**src/rtl/ram_block_copy.sv**
```systemverilog
`default_nettype none
// ============================================================================
//  Module      : ram_block_copy
//  Description : DMA-style block copier for a 64x8 dual-port synchronous RAM.
//                Port A reads the source, port B writes the destination, one
//                byte per cycle after a two-cycle pipeline fill.
//                Optional macro RAM_BLOCK_COPY_OVERLAP_EN: forward-overlapping
//                requests run as a descending copy instead of being rejected.
//  Revision    : 1.0 - initial release
// ============================================================================
module ram_block_copy #(
  parameter int AW = 6,
  parameter int DW = 8
) (
  input  logic          clk,
  input  logic          rst,
  input  logic          start,
  input  logic [AW-1:0] src_addr,
  input  logic [AW-1:0] dst_addr,
  input  logic [AW:0]   len,
  output logic          busy,
  output logic          done,
  output logic          err,
  output logic [AW-1:0] ram_adrs_a,
  output logic          ram_we_a,
  input  logic [DW-1:0] ram_q_a,
  output logic [AW-1:0] ram_adrs_b,
  output logic          ram_we_b,
  output logic [DW-1:0] ram_d_b
);

  localparam logic [1:0] S_IDLE   = 2'd0;
  localparam logic [1:0] S_FILL   = 2'd1;
  localparam logic [1:0] S_STREAM = 2'd2;
  localparam logic [1:0] S_FIN    = 2'd3;

  // Largest legal byte count: the whole RAM.
  localparam logic [AW:0] MAX_LEN = {1'b1, {AW{1'b0}}};

  logic [1:0]    state_q, state_d;
  logic [AW:0]   cnt_q, cnt_d;          // writes still to be issued
  logic [AW-1:0] adrs_a_q, adrs_a_d;
  logic [AW-1:0] adrs_b_q, adrs_b_d;
  logic          we_b_q, we_b_d;
  logic          busy_q, busy_d;
  logic          done_q, done_d;
  logic          err_q, err_d;
  logic          desc_q, desc_d;        // copy runs from the top address down

  logic [AW-1:0] addr_diff;
  logic [AW-1:0] len_m1;
  logic [AW-1:0] first_src;
  logic [AW-1:0] first_dst;
  logic [AW-1:0] step;
  logic          len_bad;
  logic          fwd_overlap;
  logic          req_reject;
  logic          req_desc;

  // Decode the incoming request: legality, overlap direction and start addresses.
  always_comb begin
    addr_diff   = dst_addr - src_addr;
    len_m1      = len[AW-1:0] - AW'(1);
    len_bad     = (len == '0) || (len > MAX_LEN);
    // Destination starts inside the not-yet-read part of the source window.
    fwd_overlap = (addr_diff != '0) && ({1'b0, addr_diff} < len);
`ifdef RAM_BLOCK_COPY_OVERLAP_EN
    req_reject  = len_bad;
    req_desc    = fwd_overlap;
`else
    req_reject  = len_bad || fwd_overlap;
    req_desc    = 1'b0;
`endif
    first_src   = req_desc ? (src_addr + len_m1) : src_addr;
    first_dst   = req_desc ? (dst_addr + len_m1) : dst_addr;
    step        = desc_q ? {AW{1'b1}} : AW'(1);
  end

  // State and registered outputs; reset aborts a copy on the same edge.
  always_ff @(posedge clk) begin
    if (rst) begin
      state_q  <= S_IDLE;
      cnt_q    <= '0;
      adrs_a_q <= '0;
      adrs_b_q <= '0;
      we_b_q   <= 1'b0;
      busy_q   <= 1'b0;
      done_q   <= 1'b0;
      err_q    <= 1'b0;
      desc_q   <= 1'b0;
    end else begin
      state_q  <= state_d;
      cnt_q    <= cnt_d;
      adrs_a_q <= adrs_a_d;
      adrs_b_q <= adrs_b_d;
      we_b_q   <= we_b_d;
      busy_q   <= busy_d;
      done_q   <= done_d;
      err_q    <= err_d;
      desc_q   <= desc_d;
    end
  end

  // Next-state sequencing: IDLE -> FILL -> STREAM (len cycles) -> FIN -> IDLE.
  always_comb begin
    state_d = state_q;
    case (state_q)
      S_IDLE:   if (start && !req_reject) state_d = S_FILL;
      S_FILL:   state_d = S_STREAM;
      S_STREAM: if (cnt_q == (AW+1)'(1)) state_d = S_FIN;
      S_FIN:    state_d = S_IDLE;
      default:  state_d = S_IDLE;
    endcase
  end

  // Output and address datapath for the cycle after the coming edge.
  always_comb begin
    cnt_d    = cnt_q;
    adrs_a_d = adrs_a_q;
    adrs_b_d = adrs_b_q;
    we_b_d   = we_b_q;
    busy_d   = busy_q;
    desc_d   = desc_q;
    done_d   = 1'b0;
    err_d    = 1'b0;
    case (state_q)
      S_IDLE: begin
        if (start) begin
          if (req_reject) begin
            err_d = 1'b1;
          end else begin
            busy_d   = 1'b1;
            cnt_d    = len;
            desc_d   = req_desc;
            adrs_a_d = first_src;
            adrs_b_d = first_dst;   // parked until the first write
          end
        end
      end
      S_FILL: begin
        // First read is in flight; the first write goes out next cycle.
        we_b_d = 1'b1;
        if (cnt_q > (AW+1)'(1)) adrs_a_d = adrs_a_q + step;
      end
      S_STREAM: begin
        cnt_d    = cnt_q - (AW+1)'(1);
        adrs_b_d = adrs_b_q + step;
        // Reads lead writes by one, so stop advancing two before the end.
        if (cnt_q > (AW+1)'(2)) adrs_a_d = adrs_a_q + step;
        if (cnt_q == (AW+1)'(1)) begin
          we_b_d = 1'b0;
          busy_d = 1'b0;
          done_d = 1'b1;
        end
      end
      default: begin
        // FIN: the done pulse is showing; any start here is ignored.
      end
    endcase
  end

  assign busy       = busy_q;
  assign done       = done_q;
  assign err        = err_q;
  assign ram_adrs_a = adrs_a_q;
  assign ram_we_a   = 1'b0;
  assign ram_adrs_b = adrs_b_q;
  assign ram_we_b   = we_b_q;
  assign ram_d_b    = ram_q_a;

endmodule
`default_nettype wire

```
**config.mk**
```make
export PLATFORM = ihp-sg13g2
export DESIGN_NAME = ram_block_copy
export DESIGN_NICKNAME = d
export VERILOG_FILES = /design/src/rtl/ram_block_copy.sv
export SDC_FILE = /design/constraint.sdc
export NUM_CORES = 1
export LEC_CHECK = 0
export CAP_MARGIN = 10
export CORE_ASPECT_RATIO = 0.9
export CORE_MARGIN = 17
export CORE_UTILIZATION = 50
export CTS_CLUSTER_DIAMETER = 60
export DETAILED_ROUTE_END_ITERATION = 8
export DONT_BUFFER_PORTS = 1
export PLACE_DENSITY_LB_ADDON = 0.12
export SKIP_CTS_REPAIR_TIMING = 1
export SYNTH_ARGS = -nofsm -noshare
export SYNTH_HDL_FRONTEND = slang
export SYNTH_SLANG_ARGS = --single-unit
```
**constraint.sdc**
```tcl
create_clock -name clk -period 3.45 [get_ports clk]
set_clock_uncertainty 0.15 [all_clocks]
set_input_delay 1.035 -clock clk [delete_from_list [all_inputs] [get_ports clk]]
set_output_delay 1.035 -clock clk [all_outputs]
set_load 0.005 [all_outputs]
```
==> impl_metrics.ini, run 1 <==
[yosys]
synth.distinct_cells = 32
yosys_register_bits = 25
avgSynthCellArea_um2 = 12.7
syn_inst = 291
yosys_warnings = 1
seq_area_frac_synth_pct = 33.1
synth_area_um2 = 3700

[drt]
routed_wl_um = 7650
vias = 2032
ant_nets = 0
wl_per_cell_um = 24.4
drtIter0Drc = 139
dr.pass1.iters = 4
vias_per_cell = 6.47
drc = 0

[clocking]
clkTransAtPathRegs_ps = 50
cts.sinks = 25
htree_levels = 2
cts_buffers = 5
tritoncts = built
clkLatencyLatePin_ps = 200
cts.path.max_buffers = 2
cts-root-buf = buf_4

[timing]
hold_violations = 0
fmax_mhz = 339
worst_pin_slew_ps = 450
min_period_ps = 2950
drv_fanout = 0
holdWs_ps = 190
tns_ps = 0
post-route-period-util_pct = 85.6
rsz0062_at_grt = false
relSlewSlack_pct = 82.0
drv_slew = 0
setup_viol = 0

[floorplan]
boundaryPins = 55
coreArea_um2 = 7160
dieWidth_um = 125
fp-row-count = 21
die_y_um = 116
dieArea_um2 = 14400
start_util_pct = 51.6
nWellTaps = 0

[cells_and_area]
num-nets-final = 343
syn_to_final_growth_pct = 4.91
n_antenna_cell = 0
n_fill_cell = 434
multi_input_area_um2 = 2180
register_area_um2 = 1220
drive_gt1_share_pct = 2.23

[setup_path]
crit_path_top_delay_cell = a221oi_1
worst-setup-path-type = in -> reg
worstReg2RegEnd = cnt_q[4]$_SDFFE_PP0P_
critPathCaptureType = register
worstPathMaxFanout = 8
slowest_delay_ps = 290
crit_required_ps = 3370
crit_family = compound AO/OA/AOI/OAI gates
worstRegToRegCells = 7
ff2ff_setup_slack_ps = 1680
crit_top_cell = a221oi_1
cp-start-kind = input pin
cp.arrival_ps = 2870
critPathBufInv = 1
rr_startpoint = state_q[1]$_SDFFE_PP0P_
crit_chain = nand2b_2, a221oi_1, nor3_1, or4_1, xnor2_1, mux2_2, a221oi_1, or2_1, buf_1, o21ai_1

[placement]
port_buffers = 0
place_hpwl_um = 6140
gp_congestion = 0.501

[global_route]
track_usage_pct = 7.38
antenna_found_initial = 0
grt_pass1_wl_um = 12300
first_global_vias = 1978
grt_max_degree = 24
overflow = 0

[hold_path]
whs_endpoint = cnt_q[1]$_SDFFE_PP0P_
min_from = cnt_q[1]$_SDFFE_PP0P_
whs_path_depth = 2
hold_path.class = reg -> reg

[run_status]
status = complete, no violations

[power_and_ir_drop]
switching_share_pct = 27.1
seqPwrFrac_pct = 59.0
p_leak_nw = 216
p_clk_share_pct = 15.6
power.switching_uw = 216
internal_power_uw = 582
power.density_nw_per_um2 = 206
pwr-share-comb_pct = 25.4
ir_worst_vdd_v = 0.00241

[flow_run]
drv_cap = 0
==> layout make-up <==
| type | count | area share (%) |
|---|---|---|
| multi-input cells | 222 | 56.1 |
| tie cells | 26 | 4.86 |
| clock inverters | 3 | 0.421 |
| repair buffers | 11 | 2.06 |
| inverters | 22 | 3.09 |
| clock buffers | 5 | 1.87 |
| flip-flops and latches | 25 | 31.6 |
==> synthesized netlist by cell type, drive strengths merged <==
| library cell | count | area, um^2 |
|---|---|---|
| nand2 | 14 | 102 |
| tiehi | 1 | 7.26 |
| and3 | 3 | 38.1 |
| and2 | 6 | 54.4 |
| xnor2 | 10 | 145 |
| xor2 | 2 | 29.0 |
| nand2b | 11 | 105 |
| a22oi | 11 | 119 |
| nand3b | 4 | 50.8 |
| or3 | 4 | 50.8 |
| inv | 22 | 120 |
| a21o | 2 | 25.4 |
| nand4 | 1 | 10.9 |
| o21ai | 48 | 435 |
| nor2 | 22 | 160 |
| a221oi | 7 | 102 |
| tielo | 1 | 7.26 |
| nor3 | 19 | 172 |
| mux2 | 3 | 56.2 |
| dfrbpq | 25 | 1220 |
| or4 | 1 | 14.5 |
| nor2b | 12 | 109 |
| nand3 | 11 | 99.8 |
| a21oi | 22 | 200 |
| buf | 20 | 161 |
| or2 | 4 | 36.3 |
| and4 | 2 | 29.0 |
| nor4 | 3 | 32.7 |
==> worst min-delay path: cells and delay by family (launching register included) <==
family / cells / cell delay [ps]
AO/OA/AOI/OAI: 1 / 50
flip-flops: 1 / 210
AND/OR/NAND/NOR: 1 / 50
==> logic make-up (layout without fill, tap and decap cells) <==
logic type / count (synthesis) / after routing / share of synthesized area [%]
XOR/XNOR: 12 / 12 / 4.71
multiplexers: 3 / 3 / 1.52
other: 2 / 26 / 0.393
AO/OA/AOI/OAI: 90 / 90 / 23.8
AND/OR/NAND/NOR: 117 / 117 / 28.8
flip-flops: 25 / 25 / 33.1
buffers and inverters: 42 / 41 / 7.61
==> worst max-delay path by stage <==
stage,startpoint,to,slack [ps],cells after the start
floorplan,dst_addr[0],ram_adrs_a[2]$_SDFFE_PP0P_,620,11
global placement,dst_addr[0],cnt_q[3]$_SDFFE_PP0P_,430,10
detailed placement,dst_addr[0],cnt_q[4]$_SDFFE_PP0P_,330,10
CTS,dst_addr[0],cnt_q[4]$_SDFFE_PP0P_,540,10
global route,dst_addr[0],cnt_q[4]$_SDFFE_PP0P_,360,10
finish,dst_addr[0],cnt_q[4]$_SDFFE_PP0P_,500,10
==> cells in the final DEF (no fill, tap or decap), types with 4 or more instances in the layout <==
cell type	netlist	final
a21oi_1	22	22
a221oi_1	7	7
a22oi_1	11	11
and2_1	6	6
buf_1	17	11
buf_4	2	5
dfrbpq_1	25	25
inv_1	22	25
nand2_1	14	14
nand2b_1	10	10
nand3_1	11	11
nand3b_1	4	4
nor2_1	22	22
nor2b_1	12	12
nor3_1	19	19
o21ai_1	48	48
or2_1	4	4
or3_1	4	4
tiehi	1	25
xnor2_1	10	10
==> sequential cells by signal (all words and copies together), names as in the netlist <==
name / count
busy: 1
cnt_q: 7
done: 1
err: 1
ram_adrs_a: 6
ram_adrs_b: 6
ram_we_b: 1
state_q: 2
==> power groups by stage <==
stage	registers, mW	clock network [mW]	logic [mW]
2_1_floorplan	0.467	0	0.169
5_1_grt	0.476	0.142	0.227
4_1_cts	0.472	0.130	0.200
3_3_place_gp	0.478	0	0.199
6_report	0.471	0.125	0.203
3_5_place_dp	0.478	0	0.199
==> routing by layer <==
layer | GRT usage [%] | routed length (um)
Metal2 | 17.8 | 4010
Metal3 | 12.3 | 3570
Metal4 | 0 | 69
Metal5 | 0 | 0
==> per-stage QoR <==
stage               area, um^2  utilization [%]  worst slack (ps)  power, mW  instances
global placement          3790             52.9               435      0.677        306
detailed placement        3790             52.9               329      0.677        306
finish                    3880             54.2               497      0.799        314
floorplan                 3870                -               616      0.636        315
global route              3880             54.2               360      0.844        314
CTS                       3880             54.2               540      0.802        314
(Power assumes the default switching activity.)
==> inputs of run 2 (changes only) <==
--- a/config.mk
+++ b/config.mk
@@ -7,8 +7,8 @@
 export LEC_CHECK = 0
 export CAP_MARGIN = 10
 export CORE_ASPECT_RATIO = 0.9
-export CORE_MARGIN = 17
-export CORE_UTILIZATION = 50
+export CORE_MARGIN = 20
+export CORE_UTILIZATION = 55
 export CTS_CLUSTER_DIAMETER = 60
 export DETAILED_ROUTE_END_ITERATION = 8
 export DONT_BUFFER_PORTS = 1
==> run 2 against run 1 <==
  * Sequential cell count is the same
  * Cell count stayed put
  * Via count rose by 3.1%
  * Maximum frequency down 1.7%
  * Utilization is 8.7 points higher
  * First-iteration DRC count is 1.4% higher
  * Hold slack better by 5.0 ps
  * Largest power group unchanged
==> impl_metrics.ini, run 2 (synthesis gave the netlist of run 1 again) <==
[run_status]
status = complete, no violations

[floorplan]
boundaryPins = 55
dieArea_um2 = 14900
nWellTaps = 0
start_util_pct = 59.9
dieWidth_um = 126
die_y_um = 118
coreArea_um2 = 6170
fp-row-count = 19

[drt]
vias = 2094
dr.pass1.iters = 4
wl_per_cell_um = 24.2
vias_per_cell = 6.67
drtIter0Drc = 141
routed_wl_um = 7610
ant_nets = 0
drc = 0

[clocking]
cts.path.max_buffers = 2
cts.sinks = 25
htree_levels = 2
tritoncts = built
cts_buffers = 5
cts-root-buf = buf_4
clkTransAtPathRegs_ps = 50
clkLatencyLatePin_ps = 190

[setup_path]
crit_required_ps = 3370
critPathCaptureType = register
worstRegToRegCells = 7
cp.arrival_ps = 2930
cp-start-kind = input pin
worstPathMaxFanout = 8
worst-setup-path-type = in -> reg

[timing]
hold_violations = 0
rsz0062_at_grt = false
post-route-period-util_pct = 87.1
worst_pin_slew_ps = 429
worst_slack_ps = 446
relSlewSlack_pct = 82.9
min_period_ps = 3000
setup_viol = 0
drv_fanout = 0
fmax_mhz = 333
holdWs_ps = 195
drv_slew = 0
tns_ps = 0

[placement]
port_buffers = 0
dp_slack_ps = 281
placed_cells = 306
place_hpwl_um = 6130
gp_congestion = 0.488

[cells_and_area]
final_common_cell = o21ai_1
top_register = cnt_q
drive_gt1_share_pct = 2.23
largest_register_ffs = 7
syn_to_final_growth_pct = 4.91
n_antenna_cell = 0
num-nets-final = 343
layout_common_cells = o21ai_1, inv_1, dfrbpq_1, tiehi
stdcell_count = 314

[power_and_ir_drop]
ir_worst_vdd_v = 0.00133
power.density_nw_per_um2 = 205
p_leak_nw = 155

[hold_path]
hold_path.class = reg -> reg
whs_path_depth = 2

[global_route]
grt_pass1_wl_um = 12300
first_global_vias = 1978
antenna_found_initial = 0
track_usage_pct = 7.22
grt_max_degree = 24
overflow = 0

[flow_run]
drv_cap = 0
## run 2: worst paths after layout
kind | endpoint | from | slack (ps)
max | ram_adrs_b[2]$_SDFFE_PP0P_ | dst_addr[0] | 450
min | ram_we_b$_SDFFE_PP0P_ | ram_we_b$_SDFFE_PP0P_ | 200
min reg2reg | ram_we_b$_SDFFE_PP0P_ | ram_we_b$_SDFFE_PP0P_ | 200
max reg2reg | ram_adrs_a[1]$_SDFFE_PP0P_ | state_q[1]$_SDFFE_PP0P_ | 1780
## run 2: power breakdown
part / switching, mW / total (mW) / internal, mW
combinational: 0.123 / 0.202 / 0.0799
sequential: 0.0248 / 0.471 / 0.446
clock: 0.0659 / 0.122 / 0.0563
## run 2: layer usage
metal	part of all wire, %	wire length [um]	vias to the layer above	global-route usage (%)
Metal3	46	3480	106	11.9
Metal2	46	3530	935	17.6
Metal1	-	-	1048	-
Metal5	1.3	97	-	0
Metal4	6.7	513	5	0.0315
## run 2: cell type report
cell class	count	area (um^2)
Timing Repair Buffer	11	79.8
Fill cell	347	2290
Sequential cell	25	1220
Clock inverter	3	16.3
Multi-Input combinational cell	222	2180
Tie cell	26	189
Clock buffer	5	72.6
Inverter	22	120
## run 2: per-stage QoR
stage	power [mW]	utilization, %	cell area [um^2]
3_3_place_gp	0.674	61.4	3790
5_1_grt	0.839	62.9	3880
2_1_floorplan	0.636	-	3870
3_5_place_dp	0.676	61.4	3790
4_1_cts	0.799	62.9	3880
6_report	0.796	62.9	3880
## run 2: worst max-delay path, cell delays in order
cell and delay (ps):
nand2b_2 120, a221oi_1 310, nor3_1 110, or4_1 230, xnor2_1 180, mux2_2 250
a221oi_1 210, or2_1 170, buf_1 200, o21ai_1 110
==> inputs of run 3 (changes only) <==
--- a/config.mk
+++ b/config.mk
@@ -9,6 +9,7 @@
 export CORE_ASPECT_RATIO = 0.9
 export CORE_MARGIN = 20
 export CORE_UTILIZATION = 55
+export CTS_BUF_LIST = sg13g2_buf_2
 export CTS_CLUSTER_DIAMETER = 60
 export DETAILED_ROUTE_END_ITERATION = 8
 export DONT_BUFFER_PORTS = 1
==> run 3 against run 2 <==
  * Combinational power barely moved
  * Utilization shrank 0.44 points
  * Non-clock buffer count stayed put
  * Highest routed layer is now Metal4
  * Final area fell by 0.70%
  * Hold slack better by 8.5 ps
  * Largest cell class unchanged
  * Largest power group unchanged
  * Register-to-register slack worse by 30 ps
==> impl_metrics.ini, run 3 (synthesis gave the netlist of run 1 again) <==
[drt]
drtIter0Drc = 151
drc = 0
wl_per_cell_um = 24.5
vias_per_cell = 6.61
vias = 2076
routed_wl_um = 7690
dr.pass1.iters = 4
ant_nets = 0

[global_route]
track_usage_pct = 7.26
grt_max_degree = 24
antenna_found_initial = 0
grt_pass1_wl_um = 12300
metal4_usage_pct = 0.535
overflow = 0
use_metal2_pct = 17.4
first_global_vias = 2000
grt.busiest_layer = Metal2
use_metal3_pct = 11.9

[placement]
gp_congestion = 0.488
port_buffers = 0
placed_cells = 306
place_hpwl_um = 6130
dp_slack_ps = 281

[power_and_ir_drop]
pwr-share-comb_pct = 26.5
ir_worst_vdd_v = 0.00263
seqPwrFrac_pct = 61.1
p_leak_nw = 156
p_clk_share_pct = 12.4
power.density_nw_per_um2 = 199
power.switching_uw = 211
internal_power_uw = 555
power_uw = 766
switching_share_pct = 27.6

[cells_and_area]
final_common_cell = o21ai_1
n_antenna_cell = 0
num-nets-final = 343
stdcell_count = 314
layout_common_cells = o21ai_1, inv_1, dfrbpq_1, tiehi
n_fill_cell = 349
multi_input_area_um2 = 2180
largest_register_ffs = 7
register_area_um2 = 1220
drive_gt1_share_pct = 2.23
syn_to_final_growth_pct = 4.17
top_register = cnt_q

[setup_path]
cp.arrival_ps = 2950
worstPathMaxFanout = 8
crit_required_ps = 3390
critPathCaptureType = register
cp-start-kind = input pin
worst-setup-path-type = in -> reg

[clocking]
cts.path.max_buffers = 2
cts.sinks = 25
clkTransAtPathRegs_ps = 80
tritoncts = built
cts_buffers = 5
cts-root-buf = buf_2
clkLatencyLatePin_ps = 210
htree_levels = 2

[flow_run]
drv_cap = 0

[floorplan]
boundaryPins = 55
fp-row-count = 19
die_y_um = 118
dieWidth_um = 126
dieArea_um2 = 14900
nWellTaps = 0
coreArea_um2 = 6170
start_util_pct = 59.9

[timing]
worst_pin_slew_ps = 424
holdWs_ps = 204
drv_slew = 0
min_period_ps = 3000
worst_slack_ps = 447
hold_violations = 0
fmax_mhz = 333
rsz0062_at_grt = false
setup_viol = 0
drv_fanout = 0
post-route-period-util_pct = 87.0
relSlewSlack_pct = 83.1
tns_ps = 0

[run_status]
status = complete, no violations

[hold_path]
hold_path.class = reg -> reg
## run 3: per-stage QoR
stage	utilization [%]	area [um^2]
floorplan	-	3870
global placement	61.4	3790
detailed placement	61.4	3790
CTS	62.4	3850
global route	62.4	3850
finish	62.4	3850
## run 3: final cells by class
type	instances	area share, %
Timing Repair Buffer	11	2.07
Multi-Input combinational cell	222	56.5
Inverter	22	3.11
Clock inverter	3	0.424
Clock buffer	5	1.18
Tie cell	26	4.90
Sequential cell	25	31.8
## run 3: per-layer routing
| metal | vias to the layer above | routed length [um] |
|---|---|---|
| Metal5 | - | 0 |
| Metal4 | 0 | 419 |
| Metal3 | 80 | 3580 |
| Metal2 | 949 | 3680 |
| Metal1 | 1047 | - |
## run 3: final timing paths
check             slack (ps)                         end                    start  cells past startpoint
setup / recovery         450  ram_adrs_b[2]$_SDFFE_PP0P_              dst_addr[0]                     10
hold / removal           200       cnt_q[1]$_SDFFE_PP0P_    cnt_q[1]$_SDFFE_PP0P_                      2
setup reg to reg        1750  ram_adrs_b[2]$_SDFFE_PP0P_  state_q[0]$_SDFFE_PP0P_                      8
hold reg to reg          200       cnt_q[1]$_SDFFE_PP0P_    cnt_q[1]$_SDFFE_PP0P_                      2
## run 3: power groups by stage
stage	Sequential (mW)	Clock, mW	Combinational, mW
5_1_grt	0.471	0.109	0.227
6_report	0.468	0.0950	0.203
2_1_floorplan	0.467	0	0.169
3_5_place_dp	0.478	0	0.198
3_3_place_gp	0.477	0	0.197
4_1_cts	0.469	0.100	0.199
## run 3: critical path, cell delays in order
cell and delay, ps:
nand2b_2 120, a221oi_1 310, nor3_1 110, or4_1 230, xnor2_1 180, mux2_2 260
a221oi_1 210, or2_1 170, buf_1 220, o21ai_1 110
